**src/rtl/alu_seq_pkg.sv**
```systemverilog
`timescale 1ns/1ps
// Shared types and constants for the ALU multiply/divide sequencer.
package alu_seq_pkg;

    localparam int unsigned DATA_W = 8;
    localparam int unsigned ITERS  = 8;
    localparam int unsigned CNT_W  = 4;

    localparam logic OP_MUL = 1'b0;
    localparam logic OP_DIV = 1'b1;

    localparam logic [DATA_W-1:0] DIV0_QUOTIENT = 8'hFF;

    typedef enum logic [2:0] {
        IDLE = 3'd0,
        OPA  = 3'd1,
        CAP  = 3'd2,
        STEP = 3'd3,
        DONE = 3'd4
    } state_e;

endpackage

```
**src/rtl/alu_muldiv_seq.sv**
```systemverilog
`timescale 1ns/1ps
// Sequences the shared 8-bit ALU through shift/add multiply and restoring divide.
// The divide path exists only when ALU_MULDIV_SEQ_DIV_EN is defined.
module alu_muldiv_seq
    import alu_seq_pkg::*;
(
    input  logic              clk,
    input  logic              reset,
    input  logic              start,
    input  logic              op,
    input  logic [DATA_W-1:0] aIn,
    input  logic [DATA_W-1:0] bIn,
    output logic              busy,
    output logic              done,
    output logic              err,
    output logic [DATA_W-1:0] resultHi,
    output logic [DATA_W-1:0] resultLo,
    output logic [DATA_W-1:0] areg,
    output logic [DATA_W-1:0] breg,
    output logic              doSubtract,
    output logic              assertBarE,
    output logic              assertBarS,
    output logic              triggerC,
    input  logic [DATA_W-1:0] dbus,
    input  logic              flagCarry
);

    state_e state_q, state_d;

    logic [DATA_W-1:0] acc_q, acc_d;
    logic [DATA_W-1:0] quo_q, quo_d;
    logic [DATA_W-1:0] b_q, b_d;
    logic [DATA_W-1:0] t_q, t_d;
    logic [CNT_W-1:0]  n_q, n_d;

    logic              busy_q, busy_d;
    logic              done_q, done_d;
    logic              err_q, err_d;
    logic [DATA_W-1:0] res_hi_q, res_hi_d;
    logic [DATA_W-1:0] res_lo_q, res_lo_d;
    logic [DATA_W-1:0] areg_q, areg_d;
    logic [DATA_W-1:0] breg_q, breg_d;
    logic              dosub_q, dosub_d;
    logic              bare_q, bare_d;
    logic              trig_q, trig_d;

    logic              mul_c;
    logic [DATA_W-1:0] mul_a;

`ifdef ALU_MULDIV_SEQ_DIV_EN
    logic              op_q, op_d;
    logic              rmsb_q, rmsb_d;
    logic              div_ok;
    logic [DATA_W-1:0] div_r;
    logic [DATA_W-1:0] div_q;
`endif

    // State and datapath registers
    always_ff @(posedge clk) begin
        if (reset) begin
            state_q  <= IDLE;
            acc_q    <= '0;
            quo_q    <= '0;
            b_q      <= '0;
            t_q      <= '0;
            n_q      <= '0;
            busy_q   <= 1'b0;
            done_q   <= 1'b0;
            err_q    <= 1'b0;
            res_hi_q <= '0;
            res_lo_q <= '0;
            areg_q   <= '0;
            breg_q   <= '0;
            dosub_q  <= 1'b0;
            bare_q   <= 1'b1;
            trig_q   <= 1'b0;
`ifdef ALU_MULDIV_SEQ_DIV_EN
            op_q     <= OP_MUL;
            rmsb_q   <= 1'b0;
`endif
        end else begin
            state_q  <= state_d;
            acc_q    <= acc_d;
            quo_q    <= quo_d;
            b_q      <= b_d;
            t_q      <= t_d;
            n_q      <= n_d;
            busy_q   <= busy_d;
            done_q   <= done_d;
            err_q    <= err_d;
            res_hi_q <= res_hi_d;
            res_lo_q <= res_lo_d;
            areg_q   <= areg_d;
            breg_q   <= breg_d;
            dosub_q  <= dosub_d;
            bare_q   <= bare_d;
            trig_q   <= trig_d;
`ifdef ALU_MULDIV_SEQ_DIV_EN
            op_q     <= op_d;
            rmsb_q   <= rmsb_d;
`endif
        end
    end

    // Next state, datapath update and next registered outputs
    always_comb begin
        state_d  = state_q;
        acc_d    = acc_q;
        quo_d    = quo_q;
        b_d      = b_q;
        t_d      = t_q;
        n_d      = n_q;
        busy_d   = busy_q;
        done_d   = 1'b0;
        err_d    = err_q;
        res_hi_d = res_hi_q;
        res_lo_d = res_lo_q;
        areg_d   = areg_q;
        breg_d   = breg_q;
        dosub_d  = dosub_q;
        bare_d   = 1'b1;
        trig_d   = 1'b0;
        mul_c    = 1'b0;
        mul_a    = '0;
`ifdef ALU_MULDIV_SEQ_DIV_EN
        op_d     = op_q;
        rmsb_d   = rmsb_q;
        div_ok   = 1'b0;
        div_r    = '0;
        div_q    = '0;
`endif

        case (state_q)
            IDLE: begin
                if (start) begin
                    b_d    = bIn;
                    n_d    = '0;
                    busy_d = 1'b1;
                    err_d  = 1'b0;
                    if (op == OP_MUL) begin
`ifdef ALU_MULDIV_SEQ_DIV_EN
                        op_d    = OP_MUL;
`endif
                        acc_d   = '0;
                        quo_d   = aIn;
                        state_d = OPA;
                        areg_d  = '0;
                        breg_d  = bIn;
                        dosub_d = 1'b0;
                        bare_d  = ~aIn[0];
                    end else begin
`ifdef ALU_MULDIV_SEQ_DIV_EN
                        op_d = OP_DIV;
                        if (bIn == '0) begin
                            state_d  = DONE;
                            done_d   = 1'b1;
                            err_d    = 1'b1;
                            res_hi_d = aIn;
                            res_lo_d = DIV0_QUOTIENT;
                        end else begin
                            // First left shift of {rmsb,R,Q} folded into the load
                            rmsb_d  = 1'b0;
                            acc_d   = {(DATA_W-1)'(0), aIn[DATA_W-1]};
                            quo_d   = {aIn[DATA_W-2:0], 1'b0};
                            state_d = OPA;
                            areg_d  = {(DATA_W-1)'(0), aIn[DATA_W-1]};
                            breg_d  = bIn;
                            dosub_d = 1'b1;
                            bare_d  = 1'b0;
                        end
`else
                        state_d  = DONE;
                        done_d   = 1'b1;
                        err_d    = 1'b1;
                        res_hi_d = '0;
                        res_lo_d = '0;
`endif
                    end
                end
            end

            OPA: begin
                state_d = CAP;
                trig_d  = 1'b1;
                bare_d  = bare_q;
            end

            CAP: begin
                state_d = STEP;
                if (!bare_q) begin
                    t_d = dbus;
                end
            end

            STEP: begin
                mul_c = flagCarry & quo_q[0];
                mul_a = quo_q[0] ? t_q : acc_q;
                acc_d = {mul_c, mul_a[DATA_W-1:1]};
                quo_d = {mul_a[0], quo_q[DATA_W-1:1]};
`ifdef ALU_MULDIV_SEQ_DIV_EN
                if (op_q == OP_DIV) begin
                    // flagCarry high means no borrow; rmsb forces the commit
                    div_ok = flagCarry | rmsb_q;
                    div_r  = div_ok ? t_q : acc_q;
                    div_q  = div_ok ? {quo_q[DATA_W-1:1], 1'b1} : quo_q;
                    if (n_q < CNT_W'(ITERS - 1)) begin
                        rmsb_d = div_r[DATA_W-1];
                        acc_d  = {div_r[DATA_W-2:0], div_q[DATA_W-1]};
                        quo_d  = {div_q[DATA_W-2:0], 1'b0};
                    end else begin
                        rmsb_d = 1'b0;
                        acc_d  = div_r;
                        quo_d  = div_q;
                    end
                end
`endif
                n_d = n_q + CNT_W'(1);
                if (n_d == CNT_W'(ITERS)) begin
                    state_d  = DONE;
                    done_d   = 1'b1;
                    res_hi_d = acc_d;
                    res_lo_d = quo_d;
                end else begin
                    state_d = OPA;
                    areg_d  = acc_d;
                    breg_d  = b_q;
                    dosub_d = 1'b0;
                    bare_d  = ~quo_d[0];
`ifdef ALU_MULDIV_SEQ_DIV_EN
                    if (op_q == OP_DIV) begin
                        dosub_d = 1'b1;
                        bare_d  = 1'b0;
                    end
`endif
                end
            end

            DONE: begin
                state_d = IDLE;
                busy_d  = 1'b0;
            end

            default: begin
                state_d = IDLE;
                busy_d  = 1'b0;
            end
        endcase
    end

    assign busy       = busy_q;
    assign done       = done_q;
    assign err        = err_q;
    assign resultHi   = res_hi_q;
    assign resultLo   = res_lo_q;
    assign areg       = areg_q;
    assign breg       = breg_q;
    assign doSubtract = dosub_q;
    assign assertBarE = bare_q;
    assign assertBarS = 1'b1;
    assign triggerC   = trig_q;

endmodule
```
**config.mk**
```make
export PLATFORM = ihp-sg13g2
export DESIGN_NAME = alu_muldiv_seq
export DESIGN_NICKNAME = d
export VERILOG_FILES = /design/src/rtl/alu_seq_pkg.sv /design/src/rtl/alu_muldiv_seq.sv
export SDC_FILE = /design/constraint.sdc
export NUM_CORES = 1
export LEC_CHECK = 0
export BUFFER_PORTS_ARGS = -buffer_cell sg13g2_buf_2
export CORE_ASPECT_RATIO = 0.75
export CORE_UTILIZATION = 62
export CTS_BUF_LIST = sg13g2_buf_8
export DETAILED_ROUTE_END_ITERATION = 12
export PLACE_DENSITY_LB_ADDON = 0.1
export SETUP_SLACK_MARGIN = 0.3
export SYNTH_ARGS = -nofsm -noshare
export SYNTH_HDL_FRONTEND = slang
export SYNTH_SLANG_ARGS = --single-unit
```
**constraint.sdc**
```tcl
create_clock -name clk -period 2.7 [get_ports clk]
set_input_delay 0.405 -clock clk [delete_from_list [all_inputs] [get_ports clk]]
set_output_delay 0.405 -clock clk [all_outputs]
set_load 0.01 [all_outputs]
```
==> run metrics <==
Site Rows=23; Mean Syn Cell Area=16.9 sq um; vias in the first global route=3444; Diodes inserted=0; min-delay src=resultHi[5]$_SDFFE_PP0P_; Layout area overhead=19.5%; XOR/XNOR share of the synthesized area=0.00416; top cells by area, synth=dfrbpq_1, a21oi_1, nand2_1; Crit path largest cell delay=360 ps; Metal2 Wirelength=7.02 mm; Sw Share=0.179; gpl congestion=0.492; Worst EP arrival=1670 ps; worst path required time=2800 ps; routed vias=3369; Tap Cells=0; Detailed Routing Iterations Pass 1=4; CP Class=reg2reg; compound-gate portion of the synthesized area=0.145; CTS Buf Count=17; Clock transition at path regs=30 ps; initial core utilization=0.658; filler instances=470; DR iter-0 viols=259; wire length on Metal3=5.86 mm; Detail Placement HPWL=10.2 mm; Synth top cells by count=dfrbpq_1, a21oi_1, nand2_1, nand3_1, nor3_1; Final Util=0.786; max-slew violations=0; Critical Path End Type=flop; DRT antenna net count=0; P_leak=0.184 uW; largest family of logic cells by synthesized area=simple AND/OR/NAND/NOR gates; Seq/Total Area, Yosys=0.534; post-CTS resize count=0; Post-Syn Area=0.00697 sq mm; I/O pin count=68; Setup Total Neg Slack=0 ps; minimum clock period=1570 ps; Yosys cell types=34; Yosys Warn Count=1; Fmax=0.635 GHz; worst skew pair latency=230 ps; Metal4 WL=493 microns; routed len/inst=23.1 microns; Fin. Hold Viols=0; Final setup violation count=0; Slew HR=0.820; outcome=finished, violations left; Final Skew=5.37 ps; post-synthesis simple-gate area fraction=0.212; actual slew at the worst max-slew pin=452 ps; combinational group share of total power=0.092; Congestion Overflow GR=0; Core Box Area=0.0106 sq mm; H-tree Lvls=4; clock share of power=0.289; GRT Overall Usage=0.0941; Yosys reg bits=76; Clock Sinks=76; total net switching power=469 uW; Slowest-stage cell, CP=nand3b_1; overall power=2620 uW; Syn Inst Count=412; Setup WS post-layout=1130 ps; Post-CTS Hold Fix Bufs=0; Post-Route WL=13.4 mm; final worst-path cycle share=0.583; clock buffer depth=2; cell taking the most area after synthesis=dfrbpq_1; drt drc=0; Critical Path Fanout Max=8; number of port buffers=65; first-pass GRT wire length=21.5 mm; CTS tree=built; internal power=2150 uW; RSZ-0062 raised after global routing=no; Post-synth top flop=dfrbpq_1; Die H=127 microns; part of the power in registers=0.619; worst hold path class=reg2reg; largest net degree at the start of global routing=17; die width=157 microns; cell with the most instances after synthesis=dfrbpq_1; share of layout cells above drive strength 1=0.156; critical path launch point type=flop; setup bufs post-CTS=0; Vias/cell=5.83; die footprint=0.0200 sq mm; dpl ws=1170 ps; VDD IR max=0.00470 V; initial antenna violation count=0; Min Hold Slack=297 ps; CP Cell Sequence=buf_1 > nand3b_1 > buf_1 > buf_1 > a21oi_1 > nand2_1 > a21oi_1; number of max-fanout violations in the final report=1; worst r2r src=state_q[2]$_SDFFE_PP0P_; Crit. Startpoint=state_q[2]$_SDFFE_PP0P_; clk root buf=buf_8; nets@finish=605; most used cell, CP=buf_1; violated checks=max-fanout violations; pwr dens=314 mW/mm^2; proportion of synthesized area in mux cells=0.0208; Yosys top cell area share=0.534; max_cap viols=0
[kinds of logic after synthesis]
group | after synthesis
compound gates | 105
flops | 76
mux | 8
simple gates | 170
other cells | 2
buf+inv | 49
xor+xnor | 2
[cell type report]
class,count,area [sq um],area share
clock inverters,4,21.8,0.00261
multi-input cells,285,2670,0.320
repair buffers,106,887,0.107
flip-flops and latches,76,3720,0.447
clock buffers,17,401,0.0481
tie cells,78,566,0.0680
inverters,12,65.3,0.00784
[layout by cell type, fill, tap and decap left out, types with 2 or more instances in the layout]
cell	n
a22oi_1	2
inv_1	16
and4_1	2
buf_2	65
mux2_1	8
a21oi_1	72
buf_8	17
nor3_2	3
dfrbpq_1	76
o21ai_1	20
and2_1	11
nor3_1	30
nor2_2	2
nand2_1	61
nor2_1	7
or2_1	2
nand3_1	32
buf_1	41
tiehi	77
nand2b_1	11
nor2b_1	2
a221oi_1	9
nand3b_1	3
[routing by layer]
layer,vias to the layer above,share of wire,GRT usage
Metal5,-,0,0
Metal4,0,0.037,0.00114
Metal1,1733,-,-
Metal2,1538,0.52,0.238
Metal3,98,0.44,0.147
[power by group through the flow]
stage	logic [uW]	registers, uW	clock network [uW]
floorplan	174	1630	0
finish	241	1620	757
detailed placement	234	1630	0
CTS	236	1620	764
global placement	229	1630	0
global route	265	1620	810
[worst max-delay path, delay by kind of cell, from the launching register on]
| family | cells | cell delay [ps] |
|---|---|---|
| simple gates | 2 | 450 |
| compound gates | 2 | 270 |
| buf+inv | 3 | 540 |
| flops | 1 | 180 |
[through the flow]
step | std cells | cell area [sq um]
2_1_floorplan | 488 | 7520
3_3_place_gp | 557 | 7910
3_5_place_dp | 557 | 7910
4_1_cts | 578 | 8330
5_1_grt | 578 | 8330
6_report | 578 | 8330
[state kept, by name, summed over array words and instances, names as in the netlist]
name and flops:
b_q 8, done 1, triggerC 1, busy 1
areg 8, state_q 3, t_q 8, quo_q 8
resultLo 8, acc_q 8, err 1, assertBarE 1
n_q 4, breg 8, resultHi 8
[worst paths after layout]
path	endpoint	slack (ps)	cells after the start
setup / recovery	areg[2]$_SDFFE_PP0P_	1130	7
hold / removal	resultHi[5]$_SDFFE_PP0P_	300	2
setup reg to reg	areg[2]$_SDFFE_PP0P_	1130	7
hold reg to reg	resultHi[5]$_SDFFE_PP0P_	300	2
Note: power is estimated with default switching activity, not from simulation.
